The PDK used here is ASAP7 with modified .lib files: the timing, capacitance and power values were changed, while the .lef, .gds and wire RC files are unchanged. All results below are for the modified .lib, and differ from what the original PDK gives.

===== src/rtl/pipeline_hazard_ctrl.sv =====
// Front-end hazard sequencer: stall/flush control for PC, IF/ID and ID/EX.
// Optional perf counters built when HAZARD_PERF_CNT_EN is defined.
module pipeline_hazard_ctrl #(
    parameter int LOAD_USE_BUBBLES = 1,
    parameter int FLUSH_CYCLES     = 1,
    parameter int CNT_W            = 32
) (
    input  logic             clk,
    input  logic             reset,
    input  logic             id_valid,
    input  logic [4:0]       id_rs1,
    input  logic [4:0]       id_rs2,
    input  logic             id_uses_rs1,
    input  logic             id_uses_rs2,
    input  logic             ex_valid,
    input  logic [4:0]       ex_rd,
    input  logic             ex_mem_read,
    input  logic             ex_redirect,
    input  logic             dmem_busy,
    output logic             pc_stall,
    output logic             if_id_stall,
    output logic             if_id_flush,
    output logic             id_ex_stall,
    output logic             id_ex_flush,
    output logic             pc_redirect,
    output logic [1:0]       state_o,
    output logic [CNT_W-1:0] stall_cycles,
    output logic [CNT_W-1:0] flush_events
);

    typedef enum logic [1:0] {
        RUN       = 2'd0,
        MEM_WAIT  = 2'd1,
        LU_BUBBLE = 2'd2,
        REDIRECT  = 2'd3
    } state_t;

    state_t     state, state_nxt;
    logic [2:0] cnt, cnt_nxt;
    logic       lu, rd, rd_acc;

    assign lu = ex_valid && ex_mem_read && (ex_rd != 5'd0) && id_valid &&
                ((id_uses_rs1 && id_rs1 == ex_rd) ||
                 (id_uses_rs2 && id_rs2 == ex_rd));
    assign rd      = ex_valid && ex_redirect;
    assign rd_acc  = !reset && !dmem_busy && rd;
    assign state_o = state;

    // State and countdown register
    always_ff @(posedge clk or posedge reset) begin
        if (reset) begin
            state <= RUN;
            cnt   <= 3'd0;
        end else begin
            state <= state_nxt;
            cnt   <= cnt_nxt;
        end
    end

    // Next state: busy > redirect > countdown states > load-use
    always_comb begin
        state_nxt = state;
        cnt_nxt   = cnt;
        if (dmem_busy) begin
            state_nxt = MEM_WAIT;
        end else if (rd) begin
            if (FLUSH_CYCLES > 1) begin
                state_nxt = REDIRECT;
                cnt_nxt   = 3'(FLUSH_CYCLES - 1);
            end else begin
                state_nxt = RUN;
            end
        end else if (state == REDIRECT || state == LU_BUBBLE) begin
            cnt_nxt = cnt - 3'd1;
            if (cnt <= 3'd1)
                state_nxt = RUN;
        end else if (lu && LOAD_USE_BUBBLES > 1) begin
            state_nxt = LU_BUBBLE;
            cnt_nxt   = 3'(LOAD_USE_BUBBLES - 1);
        end else begin
            state_nxt = RUN;
        end
    end

    // Mealy control outputs; flush always wins over stall on a register
    always_comb begin
        pc_stall    = 1'b0;
        if_id_stall = 1'b0;
        if_id_flush = 1'b0;
        id_ex_stall = 1'b0;
        id_ex_flush = 1'b0;
        pc_redirect = 1'b0;
        if (reset) begin
            pc_stall = 1'b0;
        end else if (dmem_busy) begin
            pc_stall    = 1'b1;
            if_id_stall = 1'b1;
            id_ex_stall = 1'b1;
        end else if (rd) begin
            pc_redirect = 1'b1;
            if_id_flush = 1'b1;
            id_ex_flush = 1'b1;
        end else if (state == REDIRECT) begin
            if_id_flush = 1'b1;
        end else if (state == LU_BUBBLE || lu) begin
            pc_stall    = 1'b1;
            if_id_stall = 1'b1;
            id_ex_flush = 1'b1;
        end
    end

`ifdef HAZARD_PERF_CNT_EN
    // Saturating performance counters
    always_ff @(posedge clk or posedge reset) begin
        if (reset) begin
            stall_cycles <= '0;
            flush_events <= '0;
        end else begin
            if (pc_stall && stall_cycles != '1)
                stall_cycles <= stall_cycles + CNT_W'(1);
            if (rd_acc && flush_events != '1)
                flush_events <= flush_events + CNT_W'(1);
        end
    end
`else
    logic unused_rd_acc;
    assign unused_rd_acc = rd_acc;
    assign stall_cycles  = '0;
    assign flush_events  = '0;
`endif

endmodule


===== config.mk =====
export PLATFORM = asap7
export DESIGN_NAME = pipeline_hazard_ctrl
export DESIGN_NICKNAME = d
export VERILOG_FILES = /design/src/rtl/pipeline_hazard_ctrl.sv
export SDC_FILE = /design/constraint.sdc
export NUM_CORES = 1
export LEC_CHECK = 0
export ABC_AREA = 1
export BUFFER_PORTS_ARGS = -buffer_cell BUFx2_ASAP7_75t_R
export CORE_MARGIN = 1
export CORE_UTILIZATION = 34
export CORNER = TC
export DETAILED_ROUTE_END_ITERATION = 10
export PLACE_DENSITY_LB_ADDON = 0.25
export REMOVE_ABC_BUFFERS = 1
export SETUP_SLACK_MARGIN = 5.0
export SYNTH_ARGS = -nofsm -noshare
export SYNTH_HDL_FRONTEND = slang
export SYNTH_SLANG_ARGS = --single-unit
export TC_NLDM_LIB_FILES = /design/modified/asap7sc7p5t_AO_RVT_TT_nldm_211120.lib /design/modified/asap7sc7p5t_INVBUF_RVT_TT_nldm_220122.lib /design/modified/asap7sc7p5t_OA_RVT_TT_nldm_211120.lib /design/modified/asap7sc7p5t_SIMPLE_RVT_TT_nldm_211120.lib /design/modified/asap7sc7p5t_SEQ_RVT_TT_nldm_220123.lib

===== constraint.sdc =====
# times in ps, capacitances in fF
create_clock -name clk -period 220 [get_ports clk]
set_input_delay 44 -clock clk [delete_from_list [all_inputs] [get_ports clk]]
set_output_delay 44 -clock clk [all_outputs]
set_load 1 [all_outputs]

===== asap7_excerpts/config.mk =====
# Some lines of asap7/config.mk
# A value set with ?= is a default, which the design's own settings replace.
export DONT_USE_CELLS          = *x1p*_ASAP7* *xp*_ASAP7*
export DONT_USE_CELLS          += SDF* ICG*
export MIN_ROUTING_LAYER       ?= M2
export MIN_CLK_ROUTING_LAYER   ?= M4
export MAX_ROUTING_LAYER       ?= M7

===== asap7_excerpts/tech.lef =====
# Some lines of asap7/lef/asap7_tech_1x_201209.lef
LAYER M2
  TYPE ROUTING ;
  DIRECTION HORIZONTAL ;
  WIDTH 0.018 ;
  PITCH 0.045 0.036 ;
END M2
LAYER M3
  TYPE ROUTING ;
  DIRECTION VERTICAL ;
  PITCH 0.036 ;
  WIDTH 0.018 ;
END M3
LAYER M4
  TYPE ROUTING ;
  DIRECTION HORIZONTAL ;
  PITCH 0.048 ;
  WIDTH 0.024 ;
END M4
LAYER M5
  TYPE ROUTING ;
  DIRECTION VERTICAL ;
  PITCH 0.048 ;
  WIDTH 0.024 ;
END M5
LAYER M6
  TYPE ROUTING ;
  DIRECTION HORIZONTAL ;
  PITCH 0.064 ;
  WIDTH 0.032 ;
END M6
LAYER M7
  TYPE ROUTING ;
  DIRECTION VERTICAL ;
  PITCH 0.064 ;
  WIDTH 0.032 ;
  TYPE ROUTING ;
  DIRECTION VERTICAL ;
END M7
# Some lines of asap7/lef/asap7sc7p5t_28_R_1x_220121a.lef
SITE asap7sc7p5t
  CLASS CORE ;
  SIZE 0.054 BY 0.270 ;
END asap7sc7p5t

===== asap7_excerpts/setRC.tcl =====
# Some lines of asap7/setRC.tcl
# kohm/um and fF/um, for estimates until the routed wires are extracted.
set_layer_rc -layer M2 -resistance 4.62311E-02 -capacitance 1.84542E-01
set_layer_rc -layer M3 -resistance 3.63251E-02 -capacitance 1.53955E-01
set_layer_rc -layer M4 -resistance 2.03083E-02 -capacitance 1.89434E-01
set_layer_rc -layer M5 -resistance 1.93005E-02 -capacitance 1.71593E-01
set_layer_rc -layer M6 -resistance 1.18619E-02 -capacitance 1.76146E-01
set_layer_rc -layer M7 -resistance 1.25311E-02 -capacitance 1.47030E-01
set_wire_rc -signal -resistance 3.23151E-02 -capacitance 1.73323E-01
set_wire_rc -clock -resistance 5.13971E-02 -capacitance 1.44549E-01

===== asap7_excerpts/modified/cells.lib =====
/* modified .lib (not the original values) */
/* An excerpt, not the whole library; the values are the modified ones that the flow read. It holds,
   for a selection of cell families, the type with the most total area after synthesis of the first
   run. Some cells of the worst setup path after synthesis of the first run are included. Some of
   that path's arcs have their delay table, with only the index points near the path's slews and
   loads. Of an arc's conditions, only those that set its delay on the path are kept. The other
   tables are samples, cut to their first index points. Units and nominal conditions, the same in
   each file, are given once. Everything else is left out. */
/* /design/modified/asap7sc7p5t_AO_RVT_TT_nldm_211120.lib (modified) */
library (asap7sc7p5t_AO_RVT_TT_nldm_211120) {
  delay_model : table_lookup;
  capacitive_load_unit (1,ff);
  leakage_power_unit : "1pW";
  time_unit : "1ps";
  voltage_unit : "1V";
  input_threshold_pct_fall : 50;
  input_threshold_pct_rise : 50;
  nom_voltage : 0.7;
  output_threshold_pct_fall : 50;
  output_threshold_pct_rise : 50;
  slew_lower_threshold_pct_fall : 10;
  slew_lower_threshold_pct_rise : 10;
  slew_upper_threshold_pct_fall : 90;
  slew_upper_threshold_pct_rise : 90;
  lu_table_template (delay_template_7x7_x1) {
    variable_1 : input_net_transition;
    variable_2 : total_output_net_capacitance;
  }
  cell (AO21x1_ASAP7_75t_R) {
    area : 0.08748;
    leakage_power () {
      value : 110.413;
    }
    pin (Y) {
      direction : output;
      function : "(A1 * A2) + (B)";
      timing () {
        related_pin : "A1";
        timing_sense : positive_unate;
        timing_type : combinational;
        cell_rise (delay_template_7x7_x1) {
          index_1 ("5, 10");
          index_2 ("0.72, 1.44, 2.88");
          values ( \
            "24.9062, 29.7946, 38.6774", \
            "26.5611, 31.4472, 40.3219" \
          );
        }
      }
    }
    pin (A1) {
      direction : input;
      capacitance : 0.467061;
      rise_capacitance : 0.467061;
      fall_capacitance : 0.459882;
    }
    pin (A2) {
      direction : input;
      capacitance : 0.478817;
      rise_capacitance : 0.478817;
      fall_capacitance : 0.478472;
    }
    pin (B) {
      direction : input;
      capacitance : 0.479419;
      rise_capacitance : 0.474188;
      fall_capacitance : 0.479419;
    }
  }
}
/* /design/modified/asap7sc7p5t_INVBUF_RVT_TT_nldm_220122.lib (modified) */
library (asap7sc7p5t_INVBUF_RVT_TT_nldm_211120) {
  lu_table_template (delay_template_7x7_x1) {
    variable_1 : input_net_transition;
    variable_2 : total_output_net_capacitance;
  }
  power_lut_template (power_template_7x7_x1) {
    variable_1 : input_transition_time;
    variable_2 : total_output_net_capacitance;
  }
  cell (BUFx2_ASAP7_75t_R) {
    area : 0.0729;
    leakage_power () {
      value : 118.691;
    }
    pin (Y) {
      direction : output;
      function : "A";
      timing () {
        related_pin : "A";
        timing_sense : positive_unate;
        timing_type : combinational;
        cell_rise (delay_template_7x7_x1) {
          index_1 ("20, 40");
          index_2 ("1.44, 2.88");
          values ( \
            "29.7583, 34.1901", \
            "37.023, 41.5936" \
          );
        }
      }
      internal_power () {
        related_pin : "A";
        rise_power (power_template_7x7_x1) {
          index_1 ("5, 10, 20");
          index_2 ("1.44, 2.88, 5.76");
          values ( \
            "0.14251, 0.149325, 0.155479", \
            "0.139521, 0.145771, 0.15274", \
            "0.1333, 0.137289, 0.141764" \
          );
        }
      }
    }
    pin (A) {
      direction : input;
      capacitance : 0.395366;
      rise_capacitance : 0.395366;
      fall_capacitance : 0.39533;
    }
  }
  cell (INVx1_ASAP7_75t_R) {
    area : 0.04374;
    leakage_power () {
      value : 28.1373;
    }
    pin (Y) {
      direction : output;
      function : "!A";
      timing () {
        related_pin : "A";
        timing_sense : negative_unate;
        timing_type : combinational;
        cell_rise (delay_template_7x7_x1) {
          index_1 ("5, 10, 20");
          index_2 ("0.72, 1.44");
          values ( \
            "9.32465, 13.2857", \
            "11.7441, 15.6815", \
            "15.6508, 20.6126" \
          );
        }
      }
    }
    pin (A) {
      direction : input;
      capacitance : 0.632327;
      rise_capacitance : 0.632327;
      fall_capacitance : 0.63204;
    }
  }
}
/* /design/modified/asap7sc7p5t_OA_RVT_TT_nldm_211120.lib (modified) */
library (asap7sc7p5t_OA_RVT_TT_nldm_211120) {
  lu_table_template (delay_template_7x7_x1) {
    variable_1 : input_net_transition;
    variable_2 : total_output_net_capacitance;
  }
  power_lut_template (power_template_7x7_x1) {
    variable_1 : input_transition_time;
    variable_2 : total_output_net_capacitance;
  }
  cell (OAI21x1_ASAP7_75t_R) {
    area : 0.11664;
    leakage_power () {
      value : 133.081;
    }
    pin (Y) {
      direction : output;
      function : "(!A1 * !A2) + (!B)";
      timing () {
        related_pin : "A2";
        timing_sense : negative_unate;
        timing_type : combinational;
        cell_rise (delay_template_7x7_x1) {
          index_1 ("10, 20");
          index_2 ("0.72, 1.44");
          values ( \
            "11.6909, 14.5349", \
            "14.1583, 17.2087" \
          );
        }
        cell_fall (delay_template_7x7_x1) {
          index_1 ("10, 20, 40");
          index_2 ("1.44, 2.88, 5.76");
          values ( \
            "11.2579, 15.4091, 23.6117", \
            "13.4981, 17.8524, 26.0543", \
            "16.9359, 21.9755, 30.9006" \
          );
        }
      }
      internal_power () {
        related_pin : "B";
        when : "(!A1 * A2)";
        rise_power (power_template_7x7_x1) {
          index_1 ("5, 10");
          index_2 ("0.72, 1.44, 2.88");
          values ( \
            "0.268613, 0.271498, 0.276133", \
            "0.260788, 0.266014, 0.267913" \
          );
        }
      }
    }
    pin (A1) {
      direction : input;
      capacitance : 0.990036;
      rise_capacitance : 0.990036;
      fall_capacitance : 0.976375;
    }
    pin (A2) {
      direction : input;
      capacitance : 0.847722;
      rise_capacitance : 0.847722;
      fall_capacitance : 0.847656;
    }
    pin (B) {
      direction : input;
      capacitance : 1.11311;
      rise_capacitance : 1.11121;
      fall_capacitance : 1.11311;
    }
  }
}
/* /design/modified/asap7sc7p5t_SIMPLE_RVT_TT_nldm_211120.lib (modified) */
library (asap7sc7p5t_SIMPLE_RVT_TT_nldm_211120) {
  lu_table_template (delay_template_7x7_x1) {
    variable_1 : input_net_transition;
    variable_2 : total_output_net_capacitance;
  }
  power_lut_template (power_template_7x7_x1) {
    variable_1 : input_transition_time;
    variable_2 : total_output_net_capacitance;
  }
  cell (AND2x2_ASAP7_75t_R) {
    area : 0.08748;
    leakage_power () {
      value : 107.846;
    }
    pin (Y) {
      direction : output;
      function : "(A * B)";
    }
    pin (A) {
      direction : input;
      capacitance : 0.488159;
      rise_capacitance : 0.488159;
      fall_capacitance : 0.474804;
    }
    pin (B) {
      direction : input;
      capacitance : 0.531585;
      rise_capacitance : 0.531285;
      fall_capacitance : 0.531585;
    }
  }
  cell (AND3x1_ASAP7_75t_R) {
    area : 0.08748;
    pin (Y) {
      direction : output;
      function : "(A * B * C)";
      timing () {
        related_pin : "A";
        timing_sense : positive_unate;
        timing_type : combinational;
        cell_rise (delay_template_7x7_x1) {
          index_1 ("10, 20");
          index_2 ("0.72, 1.44, 2.88");
          values ( \
            "21.5751, 25.1367, 31.0834", \
            "24.2405, 27.6998, 33.7051" \
          );
        }
      }
    }
    pin (A) {
      direction : input;
      capacitance : 0.595653;
      rise_capacitance : 0.594993;
      fall_capacitance : 0.595653;
    }
    pin (B) {
      direction : input;
      capacitance : 0.558545;
      rise_capacitance : 0.558545;
      fall_capacitance : 0.546512;
    }
    pin (C) {
      direction : input;
      capacitance : 0.557813;
      rise_capacitance : 0.557813;
      fall_capacitance : 0.54467;
    }
  }
  cell (NAND2x1_ASAP7_75t_R) {
    area : 0.08748;
    leakage_power () {
      value : 44.7054;
    }
    pin (Y) {
      direction : output;
      function : "(!A) + (!B)";
      timing () {
        related_pin : "A";
        timing_sense : negative_unate;
        timing_type : combinational;
        cell_rise (delay_template_7x7_x1) {
          index_1 ("5, 10");
          index_2 ("0.72, 1.44");
          values ( \
            "11.6224, 14.9423", \
            "13.5436, 16.9725" \
          );
        }
      }
    }
    pin (A) {
      direction : input;
      capacitance : 0.940674;
      rise_capacitance : 0.940674;
      fall_capacitance : 0.906272;
    }
    pin (B) {
      direction : input;
      capacitance : 0.940814;
      rise_capacitance : 0.939401;
      fall_capacitance : 0.940814;
    }
  }
  cell (NOR2x1_ASAP7_75t_R) {
    area : 0.08748;
    leakage_power () {
      value : 80.4215;
    }
    pin (Y) {
      direction : output;
      function : "(!A * !B)";
      timing () {
        related_pin : "A";
        timing_sense : negative_unate;
        timing_type : combinational;
        cell_rise (delay_template_7x7_x1) {
          index_1 ("5, 10, 20, 40");
          index_2 ("0.72, 1.44");
          values ( \
            "11.2054, 14.5927", \
            "13.0207, 16.4348", \
            "15.903, 19.702", \
            "19.7464, 24.3226" \
          );
        }
      }
      internal_power () {
        related_pin : "B";
        rise_power (power_template_7x7_x1) {
          index_1 ("5, 10, 20");
          index_2 ("0.72, 1.44, 2.88");
          values ( \
            "0.11176, 0.11395, 0.115524", \
            "0.108216, 0.111587, 0.112522", \
            "0.105784, 0.107579, 0.109575" \
          );
        }
      }
    }
    pin (A) {
      direction : input;
      capacitance : 0.690938;
      rise_capacitance : 0.664983;
      fall_capacitance : 0.690938;
    }
    pin (B) {
      direction : input;
      capacitance : 0.701854;
      rise_capacitance : 0.701854;
      fall_capacitance : 0.70015;
    }
  }
  cell (OR2x2_ASAP7_75t_R) {
    area : 0.08748;
    leakage_power () {
      value : 109.636;
    }
    pin (Y) {
      direction : output;
      function : "(A) + (B)";
      timing () {
        related_pin : "A";
        timing_sense : positive_unate;
        timing_type : combinational;
        cell_rise (delay_template_7x7_x1) {
          index_1 ("5, 10");
          index_2 ("1.44, 2.88");
          values ( \
            "19.8115, 23.424", \
            "21.7005, 25.3301" \
          );
        }
      }
    }
    pin (A) {
      direction : input;
      capacitance : 0.450978;
      rise_capacitance : 0.440958;
      fall_capacitance : 0.450978;
    }
    pin (B) {
      direction : input;
      capacitance : 0.46348;
      rise_capacitance : 0.46348;
      fall_capacitance : 0.462408;
    }
  }
  cell (TIEHIx1_ASAP7_75t_R) {
    area : 0.04374;
    leakage_power () {
      value : 0.622551;
    }
    pin (H) {
      direction : output;
      function : "1";
    }
  }
  cell (XOR2x2_ASAP7_75t_R) {
    area : 0.16038;
    leakage_power () {
      value : 136.398;
    }
    pin (Y) {
      direction : output;
      function : "(A * !B) + (!A * B)";
      timing () {
        related_pin : "B";
        timing_sense : negative_unate;
        timing_type : combinational;
        when : "A";
        cell_fall (delay_template_7x7_x1) {
          index_1 ("5, 10");
          index_2 ("1.44, 2.88, 5.76");
          values ( \
            "32.9733, 36.6947, 43.1004", \
            "34.4088, 38.1214, 44.532" \
          );
        }
      }
    }
    pin (A) {
      direction : input;
      capacitance : 0.644586;
      rise_capacitance : 0.587403;
      fall_capacitance : 0.644586;
    }
    pin (B) {
      direction : input;
      capacitance : 0.680422;
      rise_capacitance : 0.680422;
      fall_capacitance : 0.675036;
    }
  }
}
/* /design/modified/asap7sc7p5t_SEQ_RVT_TT_nldm_220123.lib (modified) */
library (asap7sc7p5t_SEQ_RVT_TT_nldm_220123) {
  lu_table_template (delay_template_7x7) {
    variable_1 : input_net_transition;
    variable_2 : total_output_net_capacitance;
  }
  cell (DFFASRHQNx1_ASAP7_75t_R) {
    area : 0.37908;
    leakage_power () {
      value : 190.446;
    }
    pin (QN) {
      direction : output;
      function : "IQN";
      timing () {
        related_pin : "CLK";
        timing_sense : non_unate;
        timing_type : rising_edge;
        cell_rise (delay_template_7x7) {
          index_1 ("5, 10, 20");
          index_2 ("0.72, 1.44, 2.88");
          values ( \
            "71.2875, 78.4969, 90.3522", \
            "73.6849, 80.8919, 92.7553", \
            "78.3489, 85.5799, 97.4305" \
          );
        }
      }
    }
    pin (CLK) {
      direction : input;
      capacitance : 0.402722;
      rise_capacitance : 0.402722;
      fall_capacitance : 0.401154;
    }
    pin (D) {
      direction : input;
      capacitance : 0.488661;
      rise_capacitance : 0.488661;
      fall_capacitance : 0.486117;
    }
    pin (RESETN) {
      direction : input;
      capacitance : 0.643617;
      rise_capacitance : 0.643617;
      fall_capacitance : 0.641472;
    }
    pin (SETN) {
      direction : input;
      capacitance : 0.939122;
      rise_capacitance : 0.937199;
      fall_capacitance : 0.939122;
    }
    ff (IQN,IQNN) {
      clear : "!SETN";
      clocked_on : "CLK";
      next_state : "!D";
      preset : "!RESETN";
    }
  }
}

The following results are with the modified .lib, not the original.
Use of the excerpt's cells after synthesis of the first run
{"cell_type": "BUFx2", "count": 67, "area_um2": 4.884}
{"cell_type": "OAI21x1", "count": 6, "area_um2": 0.700}
{"cell_type": "NOR2x1", "count": 7, "area_um2": 0.612}
{"cell_type": "XOR2x2", "count": 3, "area_um2": 0.481}
{"cell_type": "DFFASRHQNx1", "count": 1, "area_um2": 0.379}
{"cell_type": "AND2x2", "count": 4, "area_um2": 0.350}
{"cell_type": "INVx1", "count": 5, "area_um2": 0.219}
{"cell_type": "AND3x1", "count": 2, "area_um2": 0.175}
{"cell_type": "NAND2x1", "count": 2, "area_um2": 0.175}
{"cell_type": "AO21x1", "count": 1, "area_um2": 0.087}
{"cell_type": "OR2x2", "count": 1, "area_um2": 0.087}
{"cell_type": "TIEHIx1", "count": 1, "area_um2": 0.044}
{"cell_type": "other types (8)", "count": 10, "area_um2": 1.225}
{"cell_type": "all cells", "count": 110, "area_um2": 9.419}

Worst setup path after synthesis of the first run, arc by arc
No wires, ideal clock.
{"block": "synth_launch", "path_kind": "input port to output port", "input_arrival_ps": 44.0}
{"cell_type": "XOR2x2", "pins": "B->Y", "edges": "rise->fall", "input_slew_ps": 0.0, "fanout": 1, "load_cap_fF": 0.69, "arc_delay_ps": 29.6}
{"cell_type": "NOR2x1", "pins": "A->Y", "edges": "fall->rise", "input_slew_ps": 11.7, "fanout": 1, "load_cap_fF": 0.59, "arc_delay_ps": 12.9}
{"cell_type": "AND3x1", "pins": "A->Y", "edges": "rise->rise", "input_slew_ps": 13.1, "fanout": 1, "load_cap_fF": 0.85, "arc_delay_ps": 23.0}
{"cell_type": "OAI21x1", "pins": "A2->Y", "edges": "rise->fall", "input_slew_ps": 12.9, "fanout": 2, "load_cap_fF": 1.70, "arc_delay_ps": 12.7}
{"cell_type": "OAI21x1", "pins": "A2->Y", "edges": "fall->rise", "input_slew_ps": 16.6, "fanout": 2, "load_cap_fF": 1.40, "arc_delay_ps": 16.1}
{"cell_type": "BUFx2", "pins": "A->Y", "edges": "rise->rise", "input_slew_ps": 21.3, "fanout": 1, "load_cap_fF": 1.00, "arc_delay_ps": 28.9}
{"block": "synth_capture", "arrival_ps": 167.2, "t_required_ps": 176.0, "slack_ps": 8.8}

The following results are with the modified .lib, not the original.
==> metrics.md, run 1 <==
| Metric | Value |
|---|---|
| Critical path capture point type | primary output |
| Synthesis warning total | 1 |
| Post-detailed-route DRC marker count | 0 |
| Cell Count, Final, Fillers Out | 177 |
| I/O Pins | 96 |
| Net total in the final layout | 165 |
| Worst path required time | 176 ps |
| Mapped Area | 9.42 um2 |
| Placeable core region | 26.6 um2 |
| Min cycle time layout | 230 ps |
| Max_slew headroom | 0.894 |
| Kind of start point of the critical path | primary input |
| Pin count of the biggest net entering global routing | 6 |
| Half-perimeter wire length after placement | 197 um |
| Fraction of final layout cells sized beyond drive strength 1 | 0.309 |
| Post-placement setup slack | -24.5 ps |
| Utilization after layout | 0.438 |
| Largest voltage drop on the vdd net | 953 uV |
| Critical Path Slowest Stage Cell | XOR2x2 |
| Family of cells with the greatest summed delay on the critical path | buffers and inverters |
| Sequential area share after synthesis | 0.0402 |
| Post-CTS setup buffer count | 0 |
| Number of buffer cells added on primary ports | 30 |
| Die height | 7.26 um |
| Min setup slack post-route | -10.4 ps |
| GR Util All Layers | 0.0413 |
| PwrDens | 3060 nW/um2 |
| Buffers & Inverters on Critical Path | 2 |
| Hold-fix buffer count after cts | 0 |
| Via count of the first global-routing pass | 780 |
| GRT busiest layer | M2 |
| Setup repair after global routing missed its margin | yes |
| Synth Flop Type | DFFASRHQNx1 |
| # placed instances | 177 |
| Status | finished, violations left |
| Wire length of the first global-routing pass | 287 um |
| Starting Density | 0.354 |
| Inserted Diodes | 0 |
| Final ANT Viol Nets | 0 |
| Kind of path behind the tightest hold check | primary input to flip-flop |
| Max Clk Rate | 4340 MHz |
| Die Footprint | 52.8 um2 |
| GR M2 Demand/Resource | 0.0674 |
| Wire length on M3 | 54 um |
| LEAKAGE | 6.01 nW |
| GR M4 Demand/Resource | 0.0463 |
| Number of synthesized register bits | 1 |
| Final setup fails | 3 |
| Maximum cell stage delay along the critical path | 39 ps |
| CP arrival | 186 ps |
| Floorplan row count | 19 |
| Maxcap violations | 0 |
| Routed WL | 195 um |
| Number of library cell types mapped by synthesis | 20 |
| Detailed router's first-iteration violation count | 5 |
| Worst hold margin | 53.1 ps |
| Failing checks | negative setup slack |
| Final count of pins violating max slew | 0 |
| Cells after synthesis | 110 |
| WHS Endpoint | state_o[0] |
| Worst path cell trace | BUFx3 > XOR2x2 > NOR2x1 > AND3x1 > OAI21x1 > OAI21x1 > BUFx3 |
| Area share of the leading cell type in the synthesized netlist | 0.519 |
| Via count | 670 |
| Worst Path Class, Setup | primary input to primary output |
| Largest cells by area after synthesis | BUFx2, OAI21x1, NOR2x1 |
| Global routing M3 resource utilization | 0.0518 |
| DR vias/cell | 3.79 |
| Clock transition at the registers of the reported paths | 0.2 ps |
| Number of iterations in the first detailed-routing pass | 2 |
| Area grow syn2layout | 23.5% |
| Yosys top cell by area | BUFx2 |
| Number of flip-flops under the largest register name | 1 |
| Hold-critical path depth | 1 |
| Number of hold violations in the final report | 0 |
| Gpl congestion | 0.504 |
| Detailed-routing wirelength on M2 | 47 um |
| Mean area per synthesized cell | 0.0856 um2 |
| Routed wl M4 | 51 um |
| Largest fanout on the critical path | 2 |
| Width of the die | 7.26 um |
| Ratio of final minimum period to clock period | 1.05 |
| Slew at the pin closest to its max-slew limit | 34.1 ps |
| Per-cell routed wire length | 1.10 um |
| Grt total ovfl | 0 |
| Hold wc startpoint | dmem_busy |
| Fraction of registers with async set or reset after synthesis | 1.00 |
cells by family (layout without fill, tap and decap cells):
group                     count (synthesis)  count (layout)  synth area share
DFF                                       1               1            0.0402
buffers and inverters                    74              39             0.557
xor gates and xnor gates                  6               6             0.107
other                                     2              66           0.00929
and+or+nand+nor                          19              19             0.187
AOI/OAI and AO/OA                         8               8            0.0991
cell usage in the layout, fill, tap and decap left out, types with 2 or more instances in the layout:
cell type | netlist | final
TIELOx1 | 1 | 65
BUFx2 | 67 | 17
NOR2x1 | 7 | 7
BUFx3 | 0 | 7
OAI21x1 | 6 | 6
INVx1 | 5 | 5
AND2x2 | 4 | 4
BUFx6f | 0 | 4
XOR2x2 | 3 | 3
INVx3 | 2 | 2
NAND2x1 | 2 | 2
XNOR2x1 | 2 | 2
AND3x1 | 2 | 2
BUFx4f | 0 | 2
BUFx12f | 0 | 2
area by class of cell:
class                      count  area (um2)
timing repair buffer          32        3.19
fill                         177        15.0
sequential                     1       0.379
inverter                       7       0.365
multi-input combinational     33        3.70
tap                           38        1.11
tie                           66        2.89
cell usage after synthesis, drive strengths merged (2+ instances only):
library cell and count:
OAI21 6, BUF 67, AND3 2, XOR2 4, XNOR2 2, AND2 4
INV 7, NOR2 7, NAND2 2
routing by layer:
| layer | up-vias | part of all wire |
|---|---|---|
| M3 | 96 | 0.28 |
| M2 | 273 | 0.24 |
| M1 | 256 | - |
| M7 | - | 0 |
| M6 | 0 | 0 |
| M5 | 0 | 0.22 |
| M4 | 45 | 0.26 |
through the flow:
step	power [mW]	setup TNS [ps]	area, um2
6_report	0.0356	-28.5	11.6
2_1_floorplan	0.0201	0	7.33
3_5_place_dp	0.0317	-71.0	10.9
3_3_place_gp	0.0316	-70.4	10.9
4_1_cts	0.0349	-36.9	11.6
5_1_grt	0.0383	-50.6	11.6
repair_timing:
item	4_1_cts	5_1_grt
setup endpoints to repair	3	3
pin swaps	9	6
gates resized for setup	24	1
worst max path at each step:
stage / start / cells past startpoint / endpoint
2_1_floorplan: id_rs2[2] / 5 / if_id_stall
3_3_place_gp: ex_rd[4] / 7 / if_id_stall
3_5_place_dp: ex_rd[3] / 7 / pc_stall
4_1_cts: ex_rd[3] / 7 / pc_stall
5_1_grt: ex_rd[3] / 7 / pc_stall
6_report: id_rs2[1] / 7 / pc_stall
power breakdown:
group	internal (mW)	switching, mW
sequential	0.00225	0.0000748
combinational	0.0148	0.0185
clock	0	0
total	0.0171	0.0186
No activity file was read; power rests on OpenSTA's default activity.
==> run 2: changes to the inputs <==
--- a/config.mk
+++ b/config.mk
@@ -7,8 +7,10 @@
 export LEC_CHECK = 0
 export ABC_AREA = 1
 export BUFFER_PORTS_ARGS = -buffer_cell BUFx2_ASAP7_75t_R
+export CELL_PAD_IN_SITES_DETAIL_PLACEMENT = 2
+export CELL_PAD_IN_SITES_GLOBAL_PLACEMENT = 2
 export CORE_MARGIN = 1
-export CORE_UTILIZATION = 34
+export CORE_UTILIZATION = 14
 export CORNER = TC
 export DETAILED_ROUTE_END_ITERATION = 10
 export PLACE_DENSITY_LB_ADDON = 0.25
The following results are with the modified .lib, not the original.
==> metrics.md, run 2 (synthesis results as in run 1) <==
| Metric | Value |
|---|---|
| Ratio of final minimum period to clock period | 1.08 (+0.0287) |
| Number of buffer cells added on primary ports | 30 (unchanged) |
| Largest fanout on the critical path | 2 (unchanged) |
| LEAKAGE | 5.68 nW (-5.4%) |
| PwrDens | 2940 nW/um2 (-4.0%) |
| Worst path required time | 176 ps (about the same) |
| Kind of path behind the tightest hold check | primary input to flip-flop |
| Wire length of the first global-routing pass | 359 um (+25%) |
| Placed Instance Area | 11.6 um2 (+5.9%) |
| Floorplan row count | 30 (+11) |
| Buffers & Inverters on Critical Path | 2 (unchanged) |
| Maximum cell stage delay along the critical path | 40 ps (about the same) |
| Die Footprint | 104 um2 (+97%) |
| Final count of pins violating max slew | 0 (unchanged) |
| Number of iterations in the first detailed-routing pass | 2 (unchanged) |
| Starting Density | 0.143 (-0.212) |
| Hold-fix buffer count after cts | 0 (unchanged) |
| I/O Pins | 96 (unchanged) |
| DR vias/cell | 3.49 (-7.9%) |
| # placed instances | 199 (+12%) |
| Status | finished, violations left |
| Per-cell routed wire length | 1.27 um (+15%) |
| Kind of start point of the critical path | primary input |
| Wire length on M3 | 88 um (+63%) |
| Max Clk Rate | 4220 MHz (-2.7%) |
| Commonest non-fill, non-tap cell in the layout | TIELOx1 |
| Die height | 10.2 um (+40%) |
| Final ANT Viol Nets | 0 (unchanged) |
| Area of all placed cells without fillers | 12.1 um2 (+3.8%) |
| Stages on the worst setup path | 7 (unchanged) |
| Grt total ovfl | 0 (unchanged) |
| Clock transition at the registers of the reported paths | 0.2 ps (about the same) |
| Min setup slack post-route | -16.7 ps (-6.30 ps) |
| Maxcap violations | 0 (unchanged) |
| Crit path from | id_rs2[3] |
| Library cell appearing most often on the critical path | OAI21x1 |
| Critical Path Slowest Stage Cell | XOR2x2 |
| Number of hold violations in the final report | 0 (unchanged) |
| CP arrival | 193 ps (+6 ps) |
| Routed WL | 252 um (+29%) |
| Worst Path Class, Setup | primary input to primary output |
| Post-detailed-route DRC marker count | 0 (unchanged) |
| Setup repair after global routing missed its margin | yes |
| Final setup fails | 3 (unchanged) |
| Fraction of final layout cells sized beyond drive strength 1 | 0.309 (unchanged) |
| Placeable core region | 66.0 um2 (+150%) |
| Slew at the pin closest to its max-slew limit | 35.5 ps (+1.47 ps) |
| Number of flip-flops under the largest register name | 1 (unchanged) |
| Net total in the final layout | 165 (unchanged) |
| Half-perimeter wire length after placement | 255 um (+29%) |
| Largest voltage drop on the vdd net | 215 uV (-77%) |
| Inserted Diodes | 0 (unchanged) |
| Max_slew headroom | 0.889 (-0.00461) |
| Min cycle time layout | 237 ps (+6.30 ps) |
| Family of cells with the greatest summed delay on the critical path | buffers and inverters |
| GR Util All Layers | 0.0269 (-0.0143) |
| Post-placement setup slack | -33.5 ps (-9.09 ps) |
| Detailed-routing wirelength on M2 | 64 um (+36%) |
| Worst path cell trace | BUFx4f > XOR2x2 > NOR2x1 > AND3x1 > OAI21x1 > OAI21x1 > BUFx3 |
| Detailed router's first-iteration violation count | 4 (-1) |
| Failing checks | negative setup slack |
| Count of filler cells inserted in the layout | 378 (+110%) |
| Critical path capture point type | primary output |
| Via count of the first global-routing pass | 818 (+4.9%) |
| Gpl congestion | 0.518 (+2.9%) |
| Via count | 694 (+3.6%) |
| Routed wl M4 | 55 um (+7.8%) |
| Area grow syn2layout | 28.2% |
| Cell Count, Final, Fillers Out | 199 (+12%) |
| Pin count of the biggest net entering global routing | 6 (unchanged) |
| Critical path destination | pc_stall |
| Width of the die | 10.2 um (+40%) |
| Most frequent cells in the layout | TIELOx1, BUFx2, NOR2x1 |
run 2: cell count changes in the layout (fill, tap and decap cells not counted):
cell | before | now
BUFx2 | 17 | 19
BUFx3 | 7 | 6
BUFx12f | 2 | 1
run 2: power breakdown:
part	total (mW)	internal, mW	switching [mW]	leakage (nW)
sequential	0.00232	0.00225	0.0000734	0.119
combinational	0.0332	0.0139	0.0193	5.56
clock	0	0	0	0
total	0.0355	0.0162	0.0193	5.68
run 2: layout make-up:
class,instances,area (um2),share of cell area
inverters,7,0.365,0.0302
repair buffers,32,2.99,0.248
well taps,60,1.75,0.145
flip-flops and latches,1,0.379,0.0314
tie cells,66,2.89,0.239
multi-input cells,33,3.70,0.307
run 2: repair_timing:
action / 4_1_cts / 5_1_grt
setup buffers: 0 / 0
pin swaps: 10 / 6
resized for setup: 19 / 1
endpoints found under the setup margin: 3 / 3
run 2: worst min-delay path by stage:
stage / from / to / slack, ps / cells past startpoint
final: dmem_busy / state_o[0] / 53 / 1
after global routing: dmem_busy / state_o[0] / 54 / 1
after CTS: dmem_busy / state_o[0] / 54 / 1
after detailed placement: dmem_busy / state_o[0] / 54 / 1
after global placement: dmem_busy / state_o[0] / 53 / 1
after floorplan: reset / state_o[0] / 18 / 1
run 2: per-stage QoR:
step           utilization  setup TNS [ps]  hold slack [ps]  power (mW)
2_1_floorplan            -               0             18.3      0.0201
3_3_place_gp         0.175           -84.1             53.1      0.0319
3_5_place_dp         0.175           -95.7             53.5      0.0323
4_1_cts              0.183           -60.8             53.6      0.0346
5_1_grt              0.183           -67.5             54.2      0.0385
6_report             0.183           -46.5             53.4      0.0355
run 2: per-layer routing:
metal | global-route usage | up-vias | share of wire
M7 | 0 | - | 0
M6 | 0 | 0 | 0
M5 | 0.0234 | 0 | 0.17
M4 | 0.0224 | 46 | 0.22
M3 | 0.0455 | 98 | 0.35
M2 | 0.0443 | 293 | 0.25
M1 | - | 257 | -
==> run 3: changes to the inputs <==
--- a/config.mk
+++ b/config.mk
@@ -9,6 +9,7 @@
 export BUFFER_PORTS_ARGS = -buffer_cell BUFx2_ASAP7_75t_R
 export CELL_PAD_IN_SITES_DETAIL_PLACEMENT = 2
 export CELL_PAD_IN_SITES_GLOBAL_PLACEMENT = 2
+export CORE_ASPECT_RATIO = 1.2
 export CORE_MARGIN = 1
 export CORE_UTILIZATION = 14
 export CORNER = TC
The following results are with the modified .lib, not the original.
==> metrics.md, run 3 (synthesis results as in run 1) <==
| Metric | Value |
|---|---|
| Final ANT Viol Nets | 0 (unchanged) |
| Proportion of total power due to net switching | 0.515 (-0.0297) |
| Grt total ovfl | 0 (unchanged) |
| Largest fanout on the critical path | 2 (unchanged) |
| Min cycle time layout | 232 ps (-4.52 ps) |
| Width of the die | 9.49 um (-7.0%) |
| Maxcap violations | 0 (unchanged) |
| Number of buffer cells added on primary ports | 30 (unchanged) |
| Kind of start point of the critical path | primary input |
| LEAKAGE | 6.42 nW (+13%) |
| Starting Density | 0.146 (+0.00368) |
| Slew at the pin closest to its max-slew limit | 35.3 ps (-0.242 ps) |
| Post-CTS setup buffer count | 0 (unchanged) |
| Max_slew headroom | 0.890 (about the same) |
| Via count of the first global-routing pass | 826 (+0.98%) |
| Min setup slack post-route | -12.2 ps (+4.52 ps) |
| Gpl congestion | 0.507 (-2.1%) |
| Die Footprint | 104 um2 (+0.12%) |
| Pin count of the biggest net entering global routing | 6 (unchanged) |
| Fraction of power consumed by combinational cells | 0.938 (+0.003) |
| PwrDens | 2950 nW/um2 (+0.23%) |
| Portion of total power attributed to sequential cells | 0.062 (-0.003) |
| Hold-critical path depth | 1 (unchanged) |
| Status | finished, violations left |
| GR Util All Layers | 0.0273 (+0.000312) |
| CP arrival | 188 ps (-5 ps) |
| Largest voltage drop on the vdd net | 226 uV (+5.1%) |
| Wire length of the first global-routing pass | 372 um (+3.6%) |
| Placed Instance Area | 11.8 um2 (+2.3%) |
| Count of filler cells inserted in the layout | 378 (unchanged) |
| Area of all placed cells without fillers | 12.7 um2 (+5.2%) |
| Failing checks | negative setup slack |
| Most frequent cells in the layout | TIELOx1, BUFx2, NOR2x1 |
| Critical path capture point type | primary output |
| Via count | 699 (+0.72%) |
| Floorplan row count | 32 (+6.7%) |
| Worst Path Class, Setup | primary input to primary output |
| Half-perimeter wire length after placement | 257 um (+0.55%) |
| Worst path required time | 176 ps (about the same) |
| Inserted Diodes | 0 (unchanged) |
| Fraction of final layout cells sized beyond drive strength 1 | 0.314 (+0.00493) |
| Pwr Total | 37.5 uW (+5.4%) |
| I/O Pins | 96 (unchanged) |
| Area grow syn2layout | 34.8% |
| Number of hold violations in the final report | 0 (unchanged) |
| Switching power total | 19.3 uW (-0.31%) |
| Die height | 11.0 um (+7.7%) |
| DR vias/cell | 3.43 (-1.7%) |
| Net total in the final layout | 166 (+0.61%) |
| Detailed router's first-iteration violation count | 0 (-4) |
| Ratio of final minimum period to clock period | 1.06 (-0.0205) |
| Placeable core region | 64.4 um2 (-2.5%) |
| Commonest non-fill, non-tap cell in the layout | TIELOx1 |
| Number of flip-flops under the largest register name | 1 (unchanged) |
| Per-cell routed wire length | 1.25 um (-1.3%) |
| Max Clk Rate | 4310 MHz (+1.9%) |
| Hold-fix buffer count after cts | 0 (unchanged) |
| Routed WL | 255 um (+1.2%) |
| Kind of path behind the tightest hold check | primary input to flip-flop |
| Total internal power | 18.2 uW (+12%) |
| Final count of pins violating max slew | 0 (unchanged) |
| Final setup fails | 3 (unchanged) |
| Setup repair after global routing missed its margin | yes |
| Post-detailed-route DRC marker count | 0 (unchanged) |
| Number of iterations in the first detailed-routing pass | 1 (-1) |
| Clock Power Share | 0 (unchanged) |
| Clock transition at the registers of the reported paths | 0.3 ps (about the same) |
-- run 3: cell types whose count changed in the layout (fill, tap and decap cells not counted) --
cell	before	now
BUFx3	6	5
BUFx6f	4	5
BUFx2	19	18
BUFx12f	1	3
-- run 3: through the flow --
stage / hold slack, ps / TNS [ps] / util / worst slack (ps) / instances
floorplan: 18.3 / 0 / - / 35.3 / 107
global placement: 53.1 / -83.1 / 0.184 / -28.5 / 204
detailed placement: 53.6 / -89.3 / 0.184 / -30.8 / 204
CTS: 53.7 / -52.7 / 0.192 / -18.7 / 204
global route: 53.8 / -56.8 / 0.197 / -20.1 / 204
finish: 53.4 / -33.7 / 0.197 / -12.2 / 204
-- run 3: path summary, 6_finish.rpt --
| kind | to | slack (ps) | startpoint |
|---|---|---|---|
| setup / recovery | pc_stall | -12 | id_rs2[2] |
| hold / removal | state_o[0] | 53 | dmem_busy |
| max in group asynchronous | state_o[0] | 128 | reset |
| min in group asynchronous | state_o[0] | 72 | reset |
-- run 3: layout make-up --
cell class                      instances  area (um2)  share of cell area
Inverter                                7       0.365              0.0287
Multi-Input combinational cell         33        3.70               0.292
Sequential cell                         1       0.379              0.0299
Tap cell                               64        1.87               0.147
Tie cell                               66        2.89               0.227
Timing Repair Buffer                   33        3.50               0.276
-- run 3: what timing repair did --
item / in CTS / in global routing
pin swaps: 9 / 9
gates resized for setup: 20 / 7
setup endpoints to repair: 3 / 3
-- run 3: layer usage --
layer | GRT usage | wire (um) | vias to the layer above | part of all wire
M2 | 0.0451 | 69 | 298 | 0.27
M4 | 0.0223 | 58 | 42 | 0.23
M3 | 0.0526 | 100 | 100 | 0.39
M7 | 0 | 0 | - | 0
M5 | 0.0148 | 27 | 0 | 0.11
M6 | 0 | 0 | 0 | 0
M1 | - | - | 259 | -
-- run 3: critical path, stage by stage --
cell and delay [ps]:
BUFx4f 18, XOR2x2 40, NOR2x1 13, AND3x1 16, OAI21x1 17, OAI21x1 14, BUFx3 27
-- run 3: power groups by stage --
| stage | clock network (mW) | logic [mW] | registers (mW) |
|---|---|---|---|
| after global placement | 0 | 0.0303 | 0.00233 |
| after detailed placement | 0 | 0.0305 | 0.00234 |
| after CTS | 0 | 0.0329 | 0.00234 |
| final | 0 | 0.0351 | 0.00233 |
| after floorplan | 0 | 0.0178 | 0.00232 |
| after global routing | 0 | 0.0381 | 0.00235 |
